==> src/rtl/mips_program_loader_pkg.sv <==
// -----------------------------------------------------------------------------
// mips_program_loader_pkg
//   Shared constants for the MIPS program loader: data widths, host command
//   and reply byte codes, and the loader FSM state encoding.
//   No ports (package).
// -----------------------------------------------------------------------------
package mips_program_loader_pkg;

  // Instruction word width (always 4 bytes, sent MSB first).
  localparam int NB_BITS  = 32;
  // Instruction memory word-address width; memory depth is 2**NB_ADDR words.
  localparam int NB_ADDR  = 10;
  // UART byte width.
  localparam int NB_BYTE  = 8;
  // Word-count field is two UART bytes, big-endian.
  localparam int NB_COUNT = 2 * NB_BYTE;
  // Largest legal word count (a full memory image).
  localparam int MEM_DEPTH = 1 << NB_ADDR;

  // Host command codes (ASCII).
  localparam logic [NB_BYTE-1:0] CMD_LOAD = 8'h4C;  // 'L'
  localparam logic [NB_BYTE-1:0] CMD_RUN  = 8'h52;  // 'R'
  localparam logic [NB_BYTE-1:0] CMD_HALT = 8'h48;  // 'H'
  localparam logic [NB_BYTE-1:0] CMD_STEP = 8'h53;  // 'S'

  // Reply codes (ASCII control characters).
  localparam logic [NB_BYTE-1:0] RSP_ACK  = 8'h06;
  localparam logic [NB_BYTE-1:0] RSP_NAK  = 8'h15;

  // Loader FSM state encoding.
  typedef enum logic [2:0] {
    ST_IDLE   = 3'd0,
    ST_CNT_HI = 3'd1,
    ST_CNT_LO = 3'd2,
    ST_DATA   = 3'd3,
    ST_WRITE  = 3'd4,
    ST_ACK    = 3'd5
  } loader_state_t;

  // True when a requested word count cannot fit in instruction memory.
  function automatic logic count_exceeds_depth(input logic [NB_COUNT-1:0] n);
    return int'(n) > MEM_DEPTH;
  endfunction

endpackage

==> src/rtl/mips_program_loader_word_assembler.sv <==
// -----------------------------------------------------------------------------
// loader_word_assembler
//   Collects UART bytes MSB first into an instruction word. A 2-bit byte
//   counter tracks the position inside the word; o_word_valid is raised in
//   the same cycle as the byte that completes a word, together with the
//   completed word on o_word_next, so the caller can latch it without an
//   extra cycle of latency.
//
// Ports:
//   i_clk         system clock
//   i_rst         asynchronous active-low reset
//   i_clear       synchronous clear of shifter and byte counter (new load)
//   i_byte_valid  i_byte carries a payload byte this cycle
//   i_byte        payload byte
//   o_word_next   shifter contents including the current byte
//   o_word_valid  current byte is the last byte of a word
// -----------------------------------------------------------------------------
module loader_word_assembler
  import mips_program_loader_pkg::*;
(
  input  logic               i_clk,
  input  logic               i_rst,
  input  logic               i_clear,
  input  logic               i_byte_valid,
  input  logic [NB_BYTE-1:0] i_byte,
  output logic [NB_BITS-1:0] o_word_next,
  output logic               o_word_valid
);

  localparam int          NB_LANES  = NB_BITS / NB_BYTE;
  localparam logic [1:0]  LAST_LANE = 2'(NB_LANES - 1);

  logic [NB_BITS-1:0] shift_reg;
  logic [NB_BITS-1:0] shift_next;
  logic [1:0]         byte_cnt_reg;

  // Byte-lane shift: the new byte enters lane 0, every lane moves up by one,
  // so after four bytes the first byte received sits in the top lane.
  generate
    for (genvar gi = 0; gi < NB_LANES; gi++) begin : g_lane
      if (gi == 0) begin : g_lsb
        assign shift_next[NB_BYTE-1:0] = i_byte;
      end else begin : g_upper
        assign shift_next[gi*NB_BYTE +: NB_BYTE] = shift_reg[(gi-1)*NB_BYTE +: NB_BYTE];
      end
    end
  endgenerate

  always_ff @(posedge i_clk or negedge i_rst) begin
    if (!i_rst) begin
      shift_reg    <= '0;
      byte_cnt_reg <= 2'd0;
    end else if (i_clear) begin
      shift_reg    <= '0;
      byte_cnt_reg <= 2'd0;
    end else if (i_byte_valid) begin
      shift_reg    <= shift_next;
      // Counter wraps naturally after the fourth byte.
      byte_cnt_reg <= byte_cnt_reg + 2'd1;
    end
  end

  assign o_word_next  = shift_next;
  assign o_word_valid = i_byte_valid && (byte_cnt_reg == LAST_LANE);

endmodule

==> src/rtl/mips_program_loader.sv <==
// -----------------------------------------------------------------------------
// mips_program_loader
//   Host-side loader and run controller for the MIPS pipeline. Parses command
//   bytes from a UART receiver, loads instruction words into the fetch-stage
//   instruction memory while holding the CPU in reset, controls free-run /
//   halt / single-step of the CPU, and replies ACK/NAK through a UART
//   transmitter byte interface.
//
// Ports:
//   i_clk         system clock, shared with the MIPS core
//   i_rst         asynchronous active-low reset
//   i_rx_data     received byte
//   i_rx_valid    one-cycle strobe, i_rx_data valid
//   i_tx_busy     transmitter busy
//   o_tx_data     byte to transmit
//   o_tx_start    one-cycle strobe, transmit o_tx_data
//   o_imem_addr   instruction memory word address
//   o_imem_data   instruction word to write
//   o_imem_we     instruction memory write enable (one cycle per word)
//   o_cpu_rst_n   CPU reset, active low
//   o_cpu_clk_en  CPU pipeline advance enable
// -----------------------------------------------------------------------------
module mips_program_loader
  import mips_program_loader_pkg::*;
(
  input  logic               i_clk,
  input  logic               i_rst,
  input  logic [NB_BYTE-1:0] i_rx_data,
  input  logic               i_rx_valid,
  input  logic               i_tx_busy,
  output logic [NB_BYTE-1:0] o_tx_data,
  output logic               o_tx_start,
  output logic [NB_ADDR-1:0] o_imem_addr,
  output logic [NB_BITS-1:0] o_imem_data,
  output logic               o_imem_we,
  output logic               o_cpu_rst_n,
  output logic               o_cpu_clk_en
);

  localparam logic [NB_COUNT-1:0] COUNT_ONE = NB_COUNT'(1);
  localparam logic [NB_ADDR-1:0]  ADDR_ONE  = NB_ADDR'(1);

  loader_state_t       state_reg, state_next;
  logic [NB_BYTE-1:0]  count_hi_reg, count_hi_next;
  logic [NB_COUNT-1:0] count_reg, count_next;
  logic [NB_COUNT-1:0] word_cnt_reg, word_cnt_next;
  logic [NB_ADDR-1:0]  addr_reg, addr_next;
  logic [NB_BITS-1:0]  data_reg, data_next;
  logic                we_reg, we_next;
  logic                tx_start_reg, tx_start_next;
  logic [NB_BYTE-1:0]  tx_data_reg, tx_data_next;
  logic [NB_BYTE-1:0]  rsp_reg, rsp_next;
  logic                cpu_rst_n_reg, cpu_rst_n_next;
  logic                cpu_clk_en_reg, cpu_clk_en_next;
  logic                step_reg, step_next;

  logic [NB_COUNT-1:0] rx_count;
  logic [NB_COUNT-1:0] word_cnt_inc;
  logic                asm_clear;
  logic                asm_byte_valid;
  logic [NB_BITS-1:0]  asm_word;
  logic                asm_word_valid;

  // Second count byte completes the big-endian word count.
  assign rx_count     = {count_hi_reg, i_rx_data};
  assign word_cnt_inc = word_cnt_reg + COUNT_ONE;

  loader_word_assembler u_word_assembler (
    .i_clk        (i_clk),
    .i_rst        (i_rst),
    .i_clear      (asm_clear),
    .i_byte_valid (asm_byte_valid),
    .i_byte       (i_rx_data),
    .o_word_next  (asm_word),
    .o_word_valid (asm_word_valid)
  );

  always_ff @(posedge i_clk or negedge i_rst) begin
    if (!i_rst) begin
      state_reg      <= ST_IDLE;
      count_hi_reg   <= '0;
      count_reg      <= '0;
      word_cnt_reg   <= '0;
      addr_reg       <= '0;
      data_reg       <= '0;
      we_reg         <= 1'b0;
      tx_start_reg   <= 1'b0;
      tx_data_reg    <= '0;
      rsp_reg        <= '0;
      cpu_rst_n_reg  <= 1'b0;
      cpu_clk_en_reg <= 1'b0;
      step_reg       <= 1'b0;
    end else begin
      state_reg      <= state_next;
      count_hi_reg   <= count_hi_next;
      count_reg      <= count_next;
      word_cnt_reg   <= word_cnt_next;
      addr_reg       <= addr_next;
      data_reg       <= data_next;
      we_reg         <= we_next;
      tx_start_reg   <= tx_start_next;
      tx_data_reg    <= tx_data_next;
      rsp_reg        <= rsp_next;
      cpu_rst_n_reg  <= cpu_rst_n_next;
      cpu_clk_en_reg <= cpu_clk_en_next;
      step_reg       <= step_next;
    end
  end

  always_comb begin
    state_next      = state_reg;
    count_hi_next   = count_hi_reg;
    count_next      = count_reg;
    word_cnt_next   = word_cnt_reg;
    addr_next       = addr_reg;
    data_next       = data_reg;
    we_next         = 1'b0;
    tx_start_next   = 1'b0;
    tx_data_next    = tx_data_reg;
    rsp_next        = rsp_reg;
    cpu_rst_n_next  = cpu_rst_n_reg;
    cpu_clk_en_next = cpu_clk_en_reg;
    step_next       = step_reg;
    asm_clear       = 1'b0;
    asm_byte_valid  = 1'b0;

    case (state_reg)
      ST_IDLE: begin
        if (i_rx_valid) begin
          state_next = ST_ACK;
          rsp_next   = RSP_ACK;
          case (i_rx_data)
            CMD_LOAD: begin
              cpu_rst_n_next  = 1'b0;
              cpu_clk_en_next = 1'b0;
              state_next      = ST_CNT_HI;
            end
            CMD_RUN: begin
              cpu_rst_n_next  = 1'b1;
              cpu_clk_en_next = 1'b1;
            end
            CMD_HALT: begin
              cpu_clk_en_next = 1'b0;
            end
            CMD_STEP: begin
              // Enable rises now; the ACK state drops it again after exactly
              // one cycle (ACK always lasts at least one cycle).
              cpu_rst_n_next  = 1'b1;
              cpu_clk_en_next = 1'b1;
              step_next       = 1'b1;
            end
            default: begin
              rsp_next = RSP_NAK;
            end
          endcase
        end
      end

      ST_CNT_HI: begin
        if (i_rx_valid) begin
          count_hi_next = i_rx_data;
          state_next    = ST_CNT_LO;
        end
      end

      ST_CNT_LO: begin
        if (i_rx_valid) begin
          count_next = rx_count;
          if (rx_count == '0) begin
            rsp_next   = RSP_ACK;
            state_next = ST_ACK;
          end else if (count_exceeds_depth(rx_count)) begin
            rsp_next   = RSP_NAK;
            state_next = ST_ACK;
          end else begin
            addr_next     = '0;
            word_cnt_next = '0;
            asm_clear     = 1'b1;
            state_next    = ST_DATA;
          end
        end
      end

      ST_DATA: begin
        asm_byte_valid = i_rx_valid;
        if (asm_word_valid) begin
          data_next  = asm_word;
          we_next    = 1'b1;
          state_next = ST_WRITE;
        end
      end

      ST_WRITE: begin
        // Address is NB_ADDR wide, so it wraps to 0 only after a full image.
        addr_next     = addr_reg + ADDR_ONE;
        word_cnt_next = word_cnt_inc;
        if (word_cnt_inc == count_reg) begin
          rsp_next   = RSP_ACK;
          state_next = ST_ACK;
        end else begin
          state_next = ST_DATA;
        end
      end

      ST_ACK: begin
        if (step_reg) begin
          cpu_clk_en_next = 1'b0;
          step_next       = 1'b0;
        end
        if (!i_tx_busy) begin
          tx_start_next = 1'b1;
          tx_data_next  = rsp_reg;
          state_next    = ST_IDLE;
        end
      end

      default: begin
        state_next = ST_IDLE;
      end
    endcase
  end

  assign o_tx_data    = tx_data_reg;
  assign o_tx_start   = tx_start_reg;
  assign o_imem_addr  = addr_reg;
  assign o_imem_data  = data_reg;
  assign o_imem_we    = we_reg;
  assign o_cpu_rst_n  = cpu_rst_n_reg;
  assign o_cpu_clk_en = cpu_clk_en_reg;

endmodule

==> config.mk <==
export PLATFORM = ihp-sg13g2
export DESIGN_NAME = mips_program_loader
export DESIGN_NICKNAME = d
export VERILOG_FILES = /design/src/rtl/mips_program_loader_pkg.sv /design/src/rtl/mips_program_loader_word_assembler.sv /design/src/rtl/mips_program_loader.sv
export SDC_FILE = /design/constraint.sdc
export NUM_CORES = 1
export LEC_CHECK = 0
export CAP_MARGIN = 20
export CORE_UTILIZATION = 55
export DETAILED_ROUTE_END_ITERATION = 12
export DONT_BUFFER_PORTS = 1
export MAX_ROUTING_LAYER = Metal4
export PLACE_DENSITY_LB_ADDON = 0.15
export REMOVE_ABC_BUFFERS = 1
export SYNTH_ARGS = -nofsm -noshare
export SYNTH_HDL_FRONTEND = slang
export SYNTH_HIERARCHICAL = 1
export SYNTH_SLANG_ARGS = --single-unit
==> constraint.sdc <==
create_clock -name i_clk -period 2.23 [get_ports i_clk]
set_input_delay 0.3345 -clock i_clk [delete_from_list [all_inputs] [get_ports i_clk]]
set_output_delay 0.3345 -clock i_clk [all_outputs]
set_load 0.02 [all_outputs]
==> ihp-sg13g2_excerpts/config.mk <==
# From ihp-sg13g2/config.mk (excerpt)
# The design's config.mk overrides what is set with ?=.
export DONT_USE_CELLS += \
sg13g2_lgcp_1 \
sg13g2_sighold \
sg13g2_slgcp_1 \
sg13g2_dfrbp_2
export MIN_ROUTING_LAYER    ?= Metal2
export MAX_ROUTING_LAYER    ?= Metal5
==> ihp-sg13g2_excerpts/tech.lef <==
# From ihp-sg13g2/lef/sg13g2_tech.lef (excerpt)
LAYER Metal2
  TYPE ROUTING ;
  DIRECTION VERTICAL ;
  PITCH 0.48 ;
  WIDTH 0.20 ;
END Metal2
LAYER Metal3
  TYPE ROUTING ;
  DIRECTION HORIZONTAL ;
  PITCH 0.42 ;
  WIDTH 0.20 ;
END Metal3
LAYER Metal4
  TYPE ROUTING ;
  DIRECTION VERTICAL ;
  PITCH 0.48 ;
  WIDTH 0.20 ;
END Metal4
LAYER Metal5
  TYPE ROUTING ;
  DIRECTION HORIZONTAL ;
  PITCH 0.42 ;
  WIDTH 0.20 ;
END Metal5
# From ihp-sg13g2/lef/sg13g2_stdcell.lef (excerpt)
SITE CoreSite
  CLASS CORE ;
  SIZE 0.48 BY 3.78 ;
END CoreSite
==> ihp-sg13g2_excerpts/setRC.tcl <==
# From ihp-sg13g2/setRC.tcl (excerpt)
# Resistance in kohm and capacitance in pF, per um of wire. Final timing uses extracted values instead.
set_layer_rc -layer Metal2 -resistance 2.53519E-03 -capacitance 1.69121E-04
set_layer_rc -layer Metal3 -resistance 1.54329E-03 -capacitance 1.82832E-04
set_layer_rc -layer Metal4 -resistance 6.31424E-04 -capacitance 1.66454E-04
set_layer_rc -layer Metal5 -resistance 6.84051E-04 -capacitance 8.57431E-05
set_wire_rc -signal -resistance 2.07259E-03 -capacitance 1.73072E-04
set_wire_rc -clock -resistance 2.48603E-03 -capacitance 1.44812E-04
==> ihp-sg13g2_excerpts/cells.lib <==
/* Parts of the Liberty data used for synthesis and timing (excerpt, values as in the source). It
   holds, for a selection of cell families, the type with the most instances after synthesis (run
   1). Some cells of the worst setup path after layout (run 1) are included. Delay tables are given
   for some arcs of that path, cut to the rows and columns near its slews and loads. Further tables
   are examples, with their first few index points only. Everything else is left out. */
/* ihp-sg13g2/lib/sg13g2_stdcell_typ_1p20V_25C.lib */
library (sg13g2_stdcell_typ_1p20V_25C) {
  delay_model : table_lookup;
  capacitive_load_unit (1,pf);
  leakage_power_unit : "1pW";
  time_unit : "1ns";
  voltage_unit : "1V";
  input_threshold_pct_fall : 50;
  input_threshold_pct_rise : 50;
  nom_temperature : 25;
  nom_voltage : 1.2;
  output_threshold_pct_fall : 50;
  output_threshold_pct_rise : 50;
  slew_lower_threshold_pct_fall : 20;
  slew_lower_threshold_pct_rise : 20;
  slew_upper_threshold_pct_fall : 80;
  slew_upper_threshold_pct_rise : 80;
  operating_conditions (sg13g2_stdcell_typ_1p20V_25C) {
    process : 1;
    temperature : 25;
    voltage : 1.2;
  }
  power_lut_template (POWER_7x7ds1) {
    variable_1 : input_transition_time;
    variable_2 : total_output_net_capacitance;
  }
  lu_table_template (TIMING_DELAY_7x7ds1) {
    variable_1 : input_net_transition;
    variable_2 : total_output_net_capacitance;
  }
  power_lut_template (passive_POWER_7x1ds1) {
    variable_1 : input_transition_time;
  }
  cell (sg13g2_and3_1) {
    area : 12.7008;
    pin (X) {
      direction : "output";
      function : "(A*B*C)";
      timing () {
        related_pin : "B";
        timing_sense : positive_unate;
        timing_type : combinational;
        cell_rise (TIMING_DELAY_7x7ds1) {
          index_1 ("0.0186, 0.0966, 0.174, 0.3294");
          index_2 ("0.001, 0.0234, 0.039");
          values ( \
            "0.0991048, 0.174572, 0.218677", \
            "0.129781, 0.205969, 0.250111", \
            "0.152556, 0.230409, 0.27465", \
            "0.186527, 0.267492, 0.311633" \
          );
        }
      }
    }
    pin (A) {
      direction : "input";
      capacitance : 0.00253572;
    }
    pin (B) {
      direction : "input";
      capacitance : 0.00251441;
    }
    pin (C) {
      direction : "input";
      capacitance : 0.00252248;
    }
  }
  cell (sg13g2_buf_4) {
    area : 14.5152;
    pin (X) {
      direction : "output";
      function : "A";
      timing () {
        related_pin : "A";
        timing_sense : positive_unate;
        timing_type : combinational;
        cell_rise (TIMING_DELAY_7x7ds1) {
          index_1 ("0.0966, 0.174, 0.3294");
          index_2 ("0.001, 0.0936");
          values ( \
            "0.112562, 0.189354", \
            "0.142069, 0.221334", \
            "0.186016, 0.270647" \
          );
        }
      }
    }
    pin (A) {
      direction : "input";
      capacitance : 0.00370215;
    }
  }
  cell (sg13g2_dfrbpq_1) {
    area : 48.9888;
    cell_leakage_power : 510.516;
    pin (Q) {
      direction : "output";
      function : "IQ";
      timing () {
        related_pin : "CLK";
        timing_sense : non_unate;
        timing_type : rising_edge;
        cell_fall (TIMING_DELAY_7x7ds1) {
          index_1 ("0.0186, 0.0966");
          index_2 ("0.001, 0.0234");
          values ( \
            "0.154285, 0.209118", \
            "0.191894, 0.246853" \
          );
        }
      }
    }
    pin (CLK) {
      direction : "input";
      capacitance : 0.00276968;
      internal_power () {
        rise_power (passive_POWER_7x1ds1) {
          index_1 ("0.0186, 0.0966");
          values ( \
            "0.0110468, 0.0106605" \
          );
        }
      }
    }
    pin (D) {
      direction : "input";
      capacitance : 0.00141962;
    }
    pin (RESET_B) {
      direction : "input";
      capacitance : 0.00508666;
    }
    ff (IQ,IQN) {
      clear : "RESET_B'";
      clocked_on : "CLK";
      next_state : "D";
    }
  }
  cell (sg13g2_mux2_1) {
    area : 18.144;
    cell_leakage_power : 246.339;
    pin (X) {
      direction : "output";
      function : "(!S*A0)+(S*A1)";
      internal_power () {
        related_pin : "S";
        rise_power (POWER_7x7ds1) {
          index_1 ("0.0186, 0.0966, 0.174");
          index_2 ("0.001, 0.0234, 0.039");
          values ( \
            "0.00907677, 0.00945737, 0.00948487", \
            "0.00898543, 0.00934673, 0.00940513", \
            "0.00895423, 0.00924473, 0.00930633" \
          );
        }
      }
    }
    pin (A0) {
      direction : "input";
      capacitance : 0.00278055;
    }
    pin (A1) {
      direction : "input";
      capacitance : 0.00288461;
    }
    pin (S) {
      direction : "input";
      capacitance : 0.00505031;
    }
  }
  cell (sg13g2_nand2_1) {
    area : 7.2576;
    cell_leakage_power : 81.2456;
    pin (Y) {
      direction : "output";
      function : "!(A*B)";
    }
    pin (A) {
      direction : "input";
      capacitance : 0.00288593;
    }
    pin (B) {
      direction : "input";
      capacitance : 0.00297812;
    }
  }
  cell (sg13g2_nand2b_1) {
    area : 9.072;
    pin (Y) {
      direction : "output";
      function : "!(!A_N*B)";
      timing () {
        related_pin : "A_N";
        timing_sense : positive_unate;
        timing_type : combinational;
        cell_fall (TIMING_DELAY_7x7ds1) {
          index_1 ("0.0186, 0.0966");
          index_2 ("0.0234, 0.039");
          values ( \
            "0.158686, 0.222765", \
            "0.191487, 0.25572" \
          );
        }
      }
    }
    pin (A_N) {
      direction : "input";
      capacitance : 0.00224218;
    }
    pin (B) {
      direction : "input";
      capacitance : 0.00302537;
    }
  }
  cell (sg13g2_nor2_1) {
    area : 7.2576;
    cell_leakage_power : 82.9235;
    pin (Y) {
      direction : "output";
      function : "!(A+B)";
      timing () {
        related_pin : "B";
        timing_sense : negative_unate;
        timing_type : combinational;
        cell_rise (TIMING_DELAY_7x7ds1) {
          index_1 ("0.0966, 0.174, 0.3294");
          index_2 ("0.001, 0.0234");
          values ( \
            "0.0583183, 0.203188", \
            "0.0706742, 0.236449", \
            "0.0875366, 0.294866" \
          );
        }
      }
    }
    pin (A) {
      direction : "input";
      capacitance : 0.00304068;
    }
    pin (B) {
      direction : "input";
      capacitance : 0.00291906;
    }
  }
  cell (sg13g2_o21ai_1) {
    area : 9.072;
    cell_leakage_power : 126.64;
    pin (Y) {
      direction : "output";
      function : "!((A1+A2)*B1)";
    }
    pin (A1) {
      direction : "input";
      capacitance : 0.00337155;
    }
    pin (A2) {
      direction : "input";
      capacitance : 0.0033406;
    }
    pin (B1) {
      direction : "input";
      capacitance : 0.00320963;
    }
  }
}
* Yosys cells after proc, flatten, opt, wreduce, memory -nomap -nowiden
Cells that the tools add are included.
** Storage, ports and cells
- Flip-flop bits (word level) :: 132
- Output and inout port bits :: 54
** Cells by class
- $add $sub $neg :: 3
- Magnitude comparators :: 1
- Equal/unequal tests :: 23
- Muxes and demuxes :: 46
- Bitwise gates (word level) :: 1
- Reduce and logical (&&, ||, !) cells :: 21
** Operators by type and width (count)
- $mux 16 :: 3
- $mux 24 :: 2
- $mux 8 :: 5
- $eq 8x7->1 const B :: 4
- $pmux 16 s2 :: 1
- $mux 10 :: 3
- $mux 3 :: 9
- $pmux 8 s3 :: 1
- $ne 2x2->1 const B :: 10
- $pmux 10 s2 :: 1
- $pmux 3 s6 :: 1
- $add 16x1->16 const B :: 1
- $eq 16x16->1 :: 1
- $gt 16x11->1 const B :: 1
- $logic_not 16->1 :: 1
- $mux 1 :: 13
- $add 10x1->10 const B :: 1
- $reduce_and 5->1 :: 2
- $pmux 1 s2 :: 4
- $reduce_and 2->1 :: 4
- $reduce_and 4->1 :: 2
- $reduce_bool 2->1 :: 4
- $eq 3x2->1 const B :: 2
- $eq 3x3->1 const B :: 2
- 13 further kinds :: 17

* Depth between registers and ports, before layout
Gate-level depths: netlist (run 1).
- Depth in word-level cells :: 6
- Depth in mapped cells :: 11

* Cells and area by module
The synthesis (run 1) kept the hierarchy.
** By module, submodules not included
- mips_program_loader :: instances 1, cells an instance 452, area each 8805.2 um^2, sequential area each 4702.9 um^2
- loader_word_assembler :: instances 1, cells an instance 122, area each 2424.0 um^2, sequential area each 1273.7 um^2

* Least setup slack after synthesis (run 1)
OpenSTA, ideal clock, no wires.
- Path kind :: input port to flip-flop
- Start point :: in i_rx_valid
- End point :: reg data_reg[0] (netlist: o_imem_data[0])
- Library setup time :: 0.122 ns
- Data arrival time :: 1.627 ns
- Slack :: 0.481 ns
- Stages :: 11
- Path buffers :: 5
- Cells stage by stage :: nand2b_1 > buf_2 > nor2_1 > buf_16 > buf_8 > and3_1 > inv_1 > nor3_1 > buf_1 > buf_1 > mux2_1
** On the way
- Cells in the longest elaborated chain, start to end :: 3
** RTL lines
- start, declared :: line mips_program_loader.sv:29 : input logic i_rx_valid,
- $mux 1 :: line mips_program_loader.sv:127 : case (state_reg)
- net asm_byte_valid :: line mips_program_loader.sv:60 : logic asm_byte_valid;
- $logic_and 1x1->1 :: line mips_program_loader_word_assembler.sv:64 : assign o_word_valid = i_byte_valid && (byte_cnt_reg == LAST_LANE);
- net asm_word_valid :: line mips_program_loader.sv:62 : logic asm_word_valid;
- $reduce_and 2->1 (no line)
- end signal, assigned :: line mips_program_loader.sv:99 : data_reg <= data_next;
- end, declared :: line mips_program_loader.sv:48 : logic [NB_BITS-1:0] data_reg, data_next;
The timed path passes the listed nets, and every way through them passes these cells.
A chain may end at the register's enable or synchronous reset.

* Worst setup path after layout (run 1)
- Start point :: reg state_reg[2]
- End point :: reg data_reg[5] (netlist: o_imem_data[5])
** On the way
- Cells in the longest elaborated chain, start to end :: 4
** RTL lines
- start, declared :: line mips_program_loader.sv:43 : loader_state_t state_reg, state_next;
- start signal, assigned :: line mips_program_loader.sv:94 : state_reg <= state_next;
- $eq 3x2->1 :: line mips_program_loader.sv:127
- $mux 1 :: line mips_program_loader.sv:127
- net asm_byte_valid :: line mips_program_loader.sv:60
- $logic_and 1x1->1 :: line mips_program_loader_word_assembler.sv:64
- net asm_word_valid :: line mips_program_loader.sv:62
- $reduce_and 2->1 (no line)
The timed path passes the listed nets, and every way through them passes these cells.

* Cells and area after synthesis (run 1), for the excerpt's cell types
** Cells by type
- dfrbpq_1 :: count 122, area 5976.6 um^2
- mux2_1 :: count 61, area 1106.8 um^2
- nand2_1 :: count 45, area 326.6 um^2
- nand2b_1 :: count 39, area 353.8 um^2
- o21ai_1 :: count 36, area 326.6 um^2
- nor2_1 :: count 32, area 232.2 um^2
- buf_4 :: count 6, area 87.1 um^2
- and3_1 :: count 4, area 50.8 um^2
- other types (32) :: count 229, area 2768.7 um^2
- total :: count 574, area 11229.2 um^2

* Cell delays on the worst setup path of the routed design (run 1)
Extracted parasitics: loads include the wires, and delays are computed at the effective capacitance, not at the whole load.
** Start of the path
- Path kind :: flip-flop to flip-flop
- Clock arrival at the launching flip-flop :: 0.3599 ns
** Arcs
- dfrbpq_1 :: arc CLK to Q, edge in and out rise to fall, wire delay to the input 0.0000 ns, input transition 0.0230 ns, load 0.0207 pF, cell delay 0.2044 ns
- nand2b_1 :: arc A_N to Y, edge in and out fall to fall, wire delay to the input 0.0004 ns, input transition 0.0712 ns, load 0.0282 pF, cell delay 0.2005 ns
- nor2_1 :: arc B to Y, edge in and out fall to rise, wire delay to the input 0.0003 ns, input transition 0.1691 ns, load 0.0076 pF, cell delay 0.1185 ns
- and3_1 :: arc B to X, edge in and out rise to rise, wire delay to the input 0.0000 ns, input transition 0.1007 ns, load 0.0146 pF, cell delay 0.1771 ns
- inv_1 :: arc A to Y, edge in and out rise to fall, wire delay to the input 0.0001 ns, input transition 0.0754 ns, load 0.0034 pF, cell delay 0.0421 ns
- nor3_1 :: arc B to Y, edge in and out fall to rise, wire delay to the input 0.0000 ns, input transition 0.0274 ns, load 0.0043 pF, cell delay 0.1035 ns
- buf_4 :: arc A to X, edge in and out rise to rise, wire delay to the input 0.0000 ns, input transition 0.1049 ns, load 0.0375 pF, cell delay 0.1459 ns
- buf_2 :: arc A to X, edge in and out rise to rise, wire delay to the input 0.0002 ns, input transition 0.0546 ns, load 0.0533 pF, cell delay 0.1522 ns
- buf_1 :: arc A to X, edge in and out rise to rise, wire delay to the input 0.0018 ns, input transition 0.1150 ns, load 0.0503 pF, cell delay 0.2292 ns
- mux2_1 :: arc S to X, edge in and out rise to fall, wire delay to the input 0.0006 ns, input transition 0.2096 ns, load 0.0051 pF, cell delay 0.2124 ns
** At the end point
- Data arrival time :: 1.9491 ns
- Required time :: 2.4696 ns
- Slack :: 0.5205 ns

==> flow_metrics.py, run 1 <==
metrics = {
    "floorplan": {
        "die_w_um": 178,
        "boundaryPins": 66,
        "tap-cell-count": 0,
        "start_util_pct": 56.3,
        "die-area_um2": 31600,
        "die_h_um": 178,
        "core_area_um2": 19900,
        "num_rows": 37,
    },
    "layout": {
        "area_growth_syn_to_layout_pct": 9.08,
        "layout_commonest_cell": "dfrbpq_1",
        "stdcell_area_um2": 12200,
        "drive_gt1_share_pct": 14.0,
        "nNetsFinal": 624,
        "most-common-layout-cells": "122 x dfrbpq_1, 61 x mux2_1, 45 x nand2_1",
        "largest_register_ffs": 32,
        "regArea_um2": 5980,
        "final_core_util_pct": 61.4,
        "fillers": 956,
        "diodes": 0,
        "multi_input_area_um2": 4330,
    },
    "critical_path": {
        "critPathArrivalTime_ns": 1.95,
        "path_class": "reg -> reg",
        "worst-path-buf-inv": 4,
        "crit_path_end_kind": "flip-flop",
        "slowest_delay_ns": 0.23,
        "worstPathMaxFanout": 8,
        "cp.required_ns": 2.47,
        "worst_path_max_delay_cell": "buf_1",
        "worstPathCellList": "nand2b_1, nor2_1, and3_1, inv_1, nor3_1, buf_4, buf_2, buf_1, mux2_1",
        "crit_family": "simple AND/OR/NAND/NOR gates",
        "critPathLaunchType": "flip-flop",
    },
    "cts": {
        "ctsHoldBuffers": 0,
        "cts_tree": "built",
        "clock_sinks": 122,
        "cts-root-buf": "buf_8",
        "htreeDepth": 5,
        "insertion_delay_ns": 0.36,
        "cts_buffer_depth": 3,
        "cts_made_buffers": 49,
        "cts_resized": 0,
        "cts_setup_buffers": 0,
        "cts.reportedPaths.clkPinSlew_ns": 0.02,
    },
    "run_status": {
        "failed_checks": "max-fanout violations",
        "status": "finished with violations",
    },
    "power": {
        "p_seq_share_pct": 52.3,
        "net-switching-power_uw": 2070,
        "p_int_uw": 7010,
        "leakage_uw": 0.573,
        "comb_power_share_pct": 15.2,
        "power_frac_clock_pct": 32.6,
        "max-vdd-ir-drop_mv": 6.55,
        "switching_share_pct": 22.8,
        "pwr_density_cell_nw_per_um2": 741,
    },
    "logic_synthesis": {
        "synth_ff_type": "dfrbpq_1",
        "synth_seq_cells": 122,
        "syn_inst": 574,
        "avgSynthCellArea_um2": 19.6,
        "syn_area_um2": 11200,
        "yosysSeqAreaShare_pct": 53.2,
        "ys_warn_count": 4,
        "synth.distinct_cells": 40,
    },
    "timing": {
        "worst_slew_pin_slew_ns": 0.313,
        "grt_setup_unrepaired": "no",
        "layout_min_cycle_time_ns": 1.71,
        "slew_headroom_pct": 87.5,
        "hold_violations": 0,
        "fmax_mhz": 585,
        "final-max-slew-violation-count": 0,
        "skew_ns": 0.00484,
        "fin_tns_setup_ns": 0,
        "fin_ws_ns": 0.520,
        "final-setup-viol-count": 0,
        "drv_fanout": 1,
        "post-route-period-util_pct": 76.7,
    },
    "placed_design": {
        "place_ws_ns": 0.420,
        "place_area_um2": 10700,
        "io_buffers": 0,
        "routabilityCongestion": 0.620,
        "dpl.hpwl_um": 12200,
    },
    "grt": {
        "grt_start_max_net_pins": 123,
        "grt_first_pass_wirelength_um": 28400,
        "grt_usage_pct": 10.8,
        "overflow": 0,
        "grt_pass1_vias": 4311,
        "antenna_found_initial": 0,
    },
    "drt": {
        "first_pass_iters": 4,
        "viasPerCell": 6.66,
        "drt_iter0_markers": 271,
        "postRouteAntennaNets": 0,
        "drc_errors": 0,
        "drt-wirelength-per-cell_um": 28.7,
        "wl_um": 17700,
        "num_vias": 4101,
    },
    "job": {
        "cap_violations": 0,
    },
    "min_path": {
        "hold_path.class": "in -> async",
    },
}
## layer usage
| metal | global-route usage [%] | wire length (µm) | up-vias |
|---|---|---|---|
| Metal2 | 19.2 | 9380 | 1895 |
| Metal5 | - | 0 | - |
| Metal3 | 12.6 | 8040 | 67 |
| Metal1 | - | - | 2139 |
| Metal4 | 0.0857 | 259 | 0 |
## logic make-up after synthesis
logic type | count (synthesis) | share of synthesized area (%)
flip-flops | 122 | 53.2
AND/OR/NAND/NOR | 208 | 16.9
XOR/XNOR | 24 | 3.10
buffers and inverters | 68 | 8.11
AO/OA/AOI/OAI | 90 | 8.77
multiplexers | 61 | 9.86
other | 1 | 0.0646
## final timing paths
path,slack [ns],to,cells past startpoint,start
max,0.52,o_imem_data[5]$_DFFE_PN0P_,9,state_reg[2]$_DFFE_PN0P_
min,0.08,o_imem_data[30]$_DFFE_PN0P_,0,i_rst
max reg2reg,0.52,o_imem_data[5]$_DFFE_PN0P_,9,state_reg[2]$_DFFE_PN0P_
min reg2reg,0.28,step_reg$_DFFE_PN0P_,2,step_reg$_DFFE_PN0P_
max in group asynchronous,2.09,o_imem_data[15]$_DFFE_PN0P_,0,i_rst
min in group i_clk,0.09,u_word_assembler/shift_reg[0]$_DFFE_PN0P_,2,i_rx_data[0]
## power by group through the flow
| stage | clock network [µW] | registers, µW | logic (µW) |
|---|---|---|---|
| global route | 3100 | 4850 | 1530 |
| global placement | 0 | 4770 | 1320 |
| detailed placement | 0 | 4780 | 1360 |
| CTS | 2990 | 4770 | 1370 |
| finish | 2960 | 4750 | 1380 |
| floorplan | 0 | 4640 | 1100 |
## area by class of cell
type | count | share of cell area, %
clock inverters | 6 | 0.267
clock buffers | 49 | 12.3
repair buffers | 40 | 2.49
tie cells | 4 | 0.237
multi-input cells | 383 | 35.4
inverters | 12 | 0.548
flip-flops and latches | 122 | 48.8
## cells in the mapped netlist, types with 5 or more instances
cell | number | area share (%)
nor4_1 | 7 | 0.68
nand2_1 | 45 | 2.9
o21ai_1 | 36 | 2.9
nor3_1 | 8 | 0.65
a21oi_1 | 20 | 1.6
nand4_1 | 10 | 0.97
xor2_1 | 11 | 1.4
buf_8 | 7 | 1.5
buf_16 | 7 | 2.8
and2_1 | 11 | 0.89
xnor2_1 | 13 | 1.7
nor2b_1 | 11 | 0.89
and4_1 | 5 | 0.65
nand3_1 | 19 | 1.5
mux2_1 | 61 | 9.9
buf_2 | 7 | 0.57
nor2_1 | 32 | 2.1
buf_1 | 29 | 1.9
dfrbpq_1 | 122 | 53
inv_1 | 11 | 0.53
buf_4 | 6 | 0.78
a21oi_2 | 24 | 3.1
nand2b_1 | 39 | 3.2
## stage by stage
stage	std cells	hold WS [ns]	total power [µW]
floorplan	521	0.262	5730
global placement	561	0.278	6090
detailed placement	561	0.276	6140
CTS	616	0.0642	9130
global route	616	0.0655	9490
finish	616	0.0795	9080
Note: power is estimated with default switching activity, not from simulation.
==> run 2: changes to the inputs <==
--- a/config.mk
+++ b/config.mk
@@ -5,6 +5,7 @@
 export SDC_FILE = /design/constraint.sdc
 export NUM_CORES = 1
 export LEC_CHECK = 0
+export ABC_AREA = 1
 export CAP_MARGIN = 20
 export CORE_UTILIZATION = 55
 export DETAILED_ROUTE_END_ITERATION = 12
==> constraint.sdc (replaced) <==
create_clock -name i_clk -period 1.6 [get_ports i_clk]
set_input_delay 0.24 -clock i_clk [delete_from_list [all_inputs] [get_ports i_clk]]
set_output_delay 0.24 -clock i_clk [all_outputs]
set_load 0.02 [all_outputs]
==> run 2 against run 1 <==
Against the previous run: the run ends with negative hold slack, max-fanout violations, negative setup slack unresolved; cell count up 25%; sequential power is 29% higher; sequential share of layout area fell by 0.31 points; core utilization increased by 7.0 points; via count rose by 7.1%; synthesized cell count is 4.5% higher; first-iteration DRC count is 10% lower; non-clock buffer count is 105 higher; clock power decreased by 19%.
==> flow_metrics.py, run 2 <==
metrics = {
    "run_status": {
        "status": "finished with violations",
        "failed_checks": "negative hold slack, max-fanout violations, negative setup slack",
    },
    "critical_path": {
        "r2r_slack_ns": -0.35,
        "startpoint": "word_cnt_reg[1]$_DFFE_PN0P_",
        "critPathLaunchType": "flip-flop",
        "r2r_cells": 13,
        "cp-endpoint": "rsp_reg[0]$_DFFE_PN0P_",
        "crit_top_cell": "nand3_1",
        "path_class": "reg -> reg",
        "worst_path_max_delay_cell": "dfrbpq_2",
        "r2r-start": "word_cnt_reg[1]$_DFFE_PN0P_",
        "cp.required_ns": 1.90,
        "worstPathCellList": "nand3_1, nor3_2, nand4_1, nor3_2, nand3_1, nor3_2, xnor2_1, xor2_1, nand3_1, nand2_2, nand3_1, nand2_1, nand2_1",
        "critPathArrivalTime_ns": 2.25,
        "worstPathMaxFanout": 4,
        "crit_path_end_kind": "flip-flop",
        "slowest_delay_ns": 0.20,
        "timing.rr.end": "rsp_reg[0]$_DFFE_PN0P_",
    },
    "floorplan": {
        "die_w_um": 172,
        "die_h_um": 172,
        "tap-cell-count": 0,
        "num_rows": 35,
        "core_area_um2": 18000,
        "die-area_um2": 29500,
        "start_util_pct": 57.0,
        "boundaryPins": 66,
    },
    "layout": {
        "stdcell_area_um2": 12300,
        "fillers": 815,
        "largest_register_ffs": 32,
        "most-common-layout-cells": "120 x dfrbpq_1, 109 x buf_1, 101 x nand2_1",
        "nNetsFinal": 779,
        "drive_gt1_share_pct": 17.1,
        "regArea_um2": 5980,
        "area_growth_syn_to_layout_pct": 19.9,
        "diodes": 0,
        "multi_input_area_um2": 3640,
        "layout.cells.non_filler": 771,
        "layout_commonest_cell": "dfrbpq_1",
    },
    "timing": {
        "worst_slew_pin_slew_ns": 0.274,
        "grt_setup_unrepaired": "yes",
        "hold_violations": 75,
        "skew_ns": 0.00851,
        "layout_min_cycle_time_ns": 1.95,
        "fin_tns_setup_ns": -2.07,
        "final-max-slew-violation-count": 0,
        "fin_ws_ns": -0.354,
        "post-route-period-util_pct": 122,
        "fin_hold_ws_ns": -0.0563,
        "final-setup-viol-count": 9,
        "drv_fanout": 1,
        "fmax_mhz": 512,
        "slew_headroom_pct": 89.1,
    },
    "drt": {
        "num_vias": 4394,
        "drt_iter0_markers": 243,
        "first_pass_iters": 4,
        "wl_um": 18200,
        "drc_errors": 0,
        "metal4RoutedLength_um": 307,
        "postRouteAntennaNets": 0,
        "viasPerCell": 5.70,
        "wl_metal3_um": 7780,
        "wl_metal2_um": 10100,
        "drt-wirelength-per-cell_um": 23.6,
    },
    "cts": {
        "cts.reportedPaths.clkPinSlew_ns": 0.04,
        "clock_sinks": 122,
        "cts_made_buffers": 49,
        "cts_tree": "built",
        "cts-root-buf": "buf_4",
        "htreeDepth": 5,
        "insertion_delay_ns": 0.42,
        "cts_buffer_depth": 3,
    },
    "logic_synthesis": {
        "syn_area_um2": 10300,
        "synth_ff_type": "dfrbpq_1",
        "yosysTopAreaCell": "dfrbpq_1",
        "yosysSeqAreaShare_pct": 58.1,
        "avgSynthCellArea_um2": 17.1,
        "ys_warn_count": 4,
        "netlist_top_cells_count": "122 x dfrbpq_1, 120 x nand2_1, 81 x inv_1",
        "yosysMostFrequentCell": "dfrbpq_1",
        "synth.distinct_cells": 31,
        "synth_seq_cells": 122,
        "synth_top_area_share_pct": 58.1,
        "synthTopCellsByArea": "dfrbpq_1 58%, nand2_1 8.5%, mux2_1 6.2%",
        "syn_inst": 600,
    },
    "placed_design": {
        "place_area_um2": 10700,
        "dpl.hpwl_um": 11900,
        "dpl.cell_count": 664,
        "routabilityCongestion": 0.640,
        "io_buffers": 0,
    },
    "grt": {
        "grt_start_max_net_pins": 77,
        "grt_first_pass_wirelength_um": 28700,
        "grt_pass1_vias": 4572,
        "antenna_found_initial": 0,
        "overflow": 0,
        "grt_usage_pct": 11.6,
    },
    "power": {
        "max-vdd-ir-drop_mv": 29.2,
        "leakage_uw": 0.440,
        "pwr_density_cell_nw_per_um2": 872,
        "power_uw": 10800,
    },
    "job": {
        "cap_violations": 0,
    },
    "min_path": {
        "hold_path.class": "in -> async",
    },
}
[run 2: layout make-up]
type,count,share of cell area (%)
Sequential cell,122,48.5
Multi-Input combinational cell,362,29.5
Timing Repair Buffer,145,10.7
Clock buffer,49,6.94
Inverter,83,3.84
Clock inverter,6,0.265
Tie cell,4,0.235
[run 2: worst min path at each step]
stage,start,endpoint,cells after the start
floorplan,rsp_reg[0]$_DFFE_PN0P_,rsp_reg[0]$_DFFE_PN0P_,2
global placement,rsp_reg[1]$_DFFE_PN0P_,rsp_reg[1]$_DFFE_PN0P_,2
detailed placement,u_word_assembler/shift_reg[16]$_DFFE_PN0P_,u_word_assembler/shift_reg[16]$_DFFE_PN0P_,2
CTS,i_rx_data[3],count_hi_reg[3]$_DFFE_PN0P_,2
global route,i_rst,count_hi_reg[1]$_DFFE_PN0P_,0
finish,i_rst,count_hi_reg[1]$_DFFE_PN0P_,0
[run 2: routing by layer]
| layer | track usage, % | share of wire, % |
|---|---|---|
| Metal2 | 21.3 | 56 |
| Metal3 | 12.9 | 43 |
| Metal4 | 0.0462 | 1.7 |
| Metal5 | - | 0 |
[run 2: worst max-delay path, delay by kind of cell, from the launching register on]
kind / cells / cell delay [ns]
flip-flops: 1 / 0.20
AND/OR/NAND/NOR: 11 / 1.32
XOR/XNOR: 2 / 0.34
[run 2: cells by family after synthesis]
logic type             Yosys count  share of synthesized area (%)
AND/OR/NAND/NOR                227                           18.0
flip-flops                     122                           58.1
buffers and inverters          115                           7.97
AO/OA/AOI/OAI                   85                           7.57
multiplexers                    35                           6.18
XOR/XNOR                        15                           2.12
other                            1                         0.0706
[run 2: per-stage QoR]
| stage | utilization (%) | worst slack [ns] |
|---|---|---|
| floorplan | - | -0.677 |
| global placement | 59.2 | -0.243 |
| detailed placement | 59.2 | -0.306 |
| CTS | 66.6 | -0.284 |
| global route | 68.4 | -0.574 |
| finish | 68.4 | -0.354 |
[run 2: report_power, final]
group	total, µW	switching (µW)	internal [µW]
clock network	2400	904	1490
logic	2210	1180	1040
registers	6150	611	5540
[run 2: what timing repair did]
item                                    in CTS  in global routing
resized for setup                           23                 45
pin swaps                                   13                 22
hold buffers                                11                  1
endpoints found under the setup margin      24                 53
hold endpoints to repair                    71                  1
setup buffers                               28                 14
==> run 3: changes to the inputs <==
--- a/config.mk
+++ b/config.mk
@@ -15,5 +15,4 @@
 export REMOVE_ABC_BUFFERS = 1
 export SYNTH_ARGS = -nofsm -noshare
 export SYNTH_HDL_FRONTEND = slang
-export SYNTH_HIERARCHICAL = 1
 export SYNTH_SLANG_ARGS = --single-unit
==> run 3 against run 2 <==
Against the previous run: the run ends with max-fanout violations, negative setup slack unresolved; worst setup slack worse by 0.027 ns; core utilization is 0.71 points lower; register-to-register slack worse by 0.03 ns; power is 8.3% higher; critical path depth is 3 higher.
==> flow_metrics.py, run 3 <==
metrics = {
    "run_status": {
        "status": "finished with violations",
        "failed_checks": "max-fanout violations, negative setup slack",
    },
    "timing": {
        "grt_setup_unrepaired": "yes",
        "final-max-slew-violation-count": 0,
        "drv_fanout": 5,
        "final-setup-viol-count": 6,
        "post-route-period-util_pct": 124,
        "hold_violations": 0,
        "fmax_mhz": 505,
        "fin_tns_setup_ns": -1.79,
        "worst_slew_pin_slew_ns": 0.731,
        "skew_ns": 0.00814,
        "layout_min_cycle_time_ns": 1.98,
        "slew_headroom_pct": 70.9,
        "fin_ws_ns": -0.381,
    },
    "cts": {
        "insertion_delay_ns": 0.42,
        "cts_tree": "built",
        "cts-root-buf": "buf_4",
        "cts_made_buffers": 49,
        "clock_sinks": 122,
        "htreeDepth": 5,
        "cts.reportedPaths.clkPinSlew_ns": 0.04,
        "cts_buffer_depth": 3,
    },
    "logic_synthesis": {
        "syn_area_um2": 10100,
        "avgSynthCellArea_um2": 16.2,
        "yosysSeqAreaShare_pct": 59.5,
        "synth_ff_type": "dfrbpq_1",
        "synth_compound_area_share_pct": 11.4,
        "synth_top_area_share_pct": 59.5,
        "synthSimpleGateAreaFrac_pct": 19.3,
        "synthTopCellsByArea": "dfrbpq_1 59%, nand2_1 8.4%, o21ai_1 6.0%",
        "synth_comb_area_leader": "simple AND/OR/NAND/NOR gates",
        "yosysTopAreaCell": "dfrbpq_1",
        "ys_warn_count": 1,
        "synth_xor_area_share_pct": 2.31,
        "netlist_top_cells_count": "122 x dfrbpq_1, 116 x nand2_1, 76 x inv_1",
        "synth_seq_cells": 122,
        "yosysMostFrequentCell": "dfrbpq_1",
        "syn_inst": 619,
        "muxShareOfSynthArea_pct": 0.722,
        "synth.distinct_cells": 26,
    },
    "drt": {
        "postRouteAntennaNets": 0,
        "wl_um": 19200,
        "drt_iter0_markers": 292,
        "num_vias": 4627,
        "viasPerCell": 5.98,
        "first_pass_iters": 4,
        "drc_errors": 0,
        "drt-wirelength-per-cell_um": 24.8,
    },
    "layout": {
        "nNetsFinal": 782,
        "diodes": 0,
        "area_growth_syn_to_layout_pct": 20.1,
        "most-common-layout-cells": "117 x dfrbpq_1, 109 x nand2_1, 92 x buf_1",
        "largest_register_ffs": 32,
        "drive_gt1_share_pct": 12.8,
        "final_core_util_pct": 67.7,
        "layout_commonest_cell": "dfrbpq_1",
        "layout.cells.non_filler": 774,
    },
    "grt": {
        "grt_pass1_vias": 4572,
        "overflow": 0,
        "grt_first_pass_wirelength_um": 29100,
        "antenna_found_initial": 0,
        "grt_usage_pct": 12.1,
        "grt_start_max_net_pins": 90,
    },
    "critical_path": {
        "critPathLaunchType": "flip-flop",
        "critical_path_depth": 16,
        "cp.required_ns": 1.90,
        "crit_path_end_kind": "flip-flop",
        "worst-path-buf-inv": 1,
        "crit_family": "simple AND/OR/NAND/NOR gates",
        "worstPathCellList": "nand3_1, nor3_2, nand4_1, nor3_2, buf_2, nand4_1, nand2_1, nand2_1, nand2_1, nand3_1, nor2b_1, nand3_1, nand2_2, nand3_1, nand2_1, nand2_1",
        "critPathArrivalTime_ns": 2.28,
        "slowest_delay_ns": 0.20,
        "worstPathMaxFanout": 3,
        "r2r_cells": 16,
        "path_class": "reg -> reg",
        "worst_path_max_delay_cell": "dfrbpq_1",
        "crit_top_cell": "nand2_1",
    },
    "placed_design": {
        "dpl.cell_count": 674,
        "place_ws_ns": -0.360,
        "io_buffers": 0,
        "dpl.hpwl_um": 12500,
        "routabilityCongestion": 0.628,
    },
    "floorplan": {
        "start_util_pct": 56.3,
        "die_w_um": 170,
        "die-area_um2": 29000,
        "boundaryPins": 66,
        "num_rows": 35,
        "core_area_um2": 17800,
        "tap-cell-count": 0,
        "die_h_um": 170,
    },
    "power": {
        "pwr_density_cell_nw_per_um2": 965,
        "max-vdd-ir-drop_mv": 7.10,
        "leakage_uw": 0.442,
    },
    "job": {
        "cap_violations": 0,
    },
    "min_path": {
        "whs_path_depth": 2,
        "hold_path.class": "in -> reg",
    },
}
## run 3: changes by cell type in the layout (fill, tap and decap cells not counted), moves of 7 or more
cell / before / now
nor3_2: 11 / 4
mux2_1: 35 / 4
a21oi_1: 12 / 52
nand2_2: 23 / 8
buf_1: 109 / 92
nand2_1: 101 / 109
buf_2: 16 / 9
nor2_1: 26 / 63
nor2_2: 12 / 5
## run 3: worst reg2reg max path: cells and delay by family (launching register included)
| family | cells | stage delay [ns] |
|---|---|---|
| buf+inv | 1 | 0.11 |
| flops | 1 | 0.20 |
| simple gates | 15 | 1.54 |
## run 3: logic make-up (layout without fill, tap and decap cells)
logic type / after synthesis / count (layout)
simple gates: 244 / 244
compound gates: 125 / 125
flops: 122 / 122
buf+inv: 107 / 259
xor+xnor: 16 / 16
mux: 4 / 4
other cells: 1 / 4
## run 3: timing repair
action,in CTS,in global routing
resized for setup,5,34
hold buffers,10,6
setup buffers,8,16
pin swaps,4,12
setup endpoints to repair,6,54
hold endpoints to repair,57,30
## run 3: report_power, final
group	internal [µW]	switching [µW]	total, µW
Combinational	1100	1380	2490
Clock	1490	916	2410
Sequential	5920	833	6750
Total	8520	3130	11700
## run 3: final cells by class
type | instances | area, µm²
sequential | 122 | 5990
fill | 840 | 5770
multi-input combinational | 389 | 3450
timing repair buffer | 127 | 1300
clock buffer | 49 | 856
inverter | 77 | 428
clock inverter | 6 | 32.7
tie | 4 | 29.0
## run 3: final timing paths
path,from,to,slack [ns]
max,word_cnt_reg[2]$_DFFE_PN0P_,rsp_reg[1]$_DFFE_PN0P_,-0.38
min,i_rx_data[6],o_imem_data[6]$_DFFE_PN0P_,0.009
max in group asynchronous,i_rst,u_word_assembler.shift_reg[15]$_DFFE_PN0P_,0.55
min reg2reg,u_word_assembler.shift_reg[2]$_DFFE_PN0P_,u_word_assembler.shift_reg[10]$_DFFE_PN0P_,0.29
min in group asynchronous,i_rst,count_hi_reg[2]$_DFFE_PN0P_,0.03
max reg2reg,word_cnt_reg[2]$_DFFE_PN0P_,rsp_reg[1]$_DFFE_PN0P_,-0.38
## run 3: per-layer routing
layer	global-route usage (%)	routed length, µm	vias to the layer above
Metal5	-	0	-
Metal4	0.0472	648	0
Metal3	12.9	7850	142
Metal2	22.9	10700	2095
Metal1	-	-	2390
## run 3: metrics by stage
step	area, µm²	hold slack [ns]	power [µW]
4_1_cts	11600	0.00524	11400
3_3_place_gp	10500	0.276	8810
3_5_place_dp	10500	0.278	8960
5_1_grt	12100	0.00198	12300
6_report	12100	0.00894	11700
2_1_floorplan	9810	0.262	8070
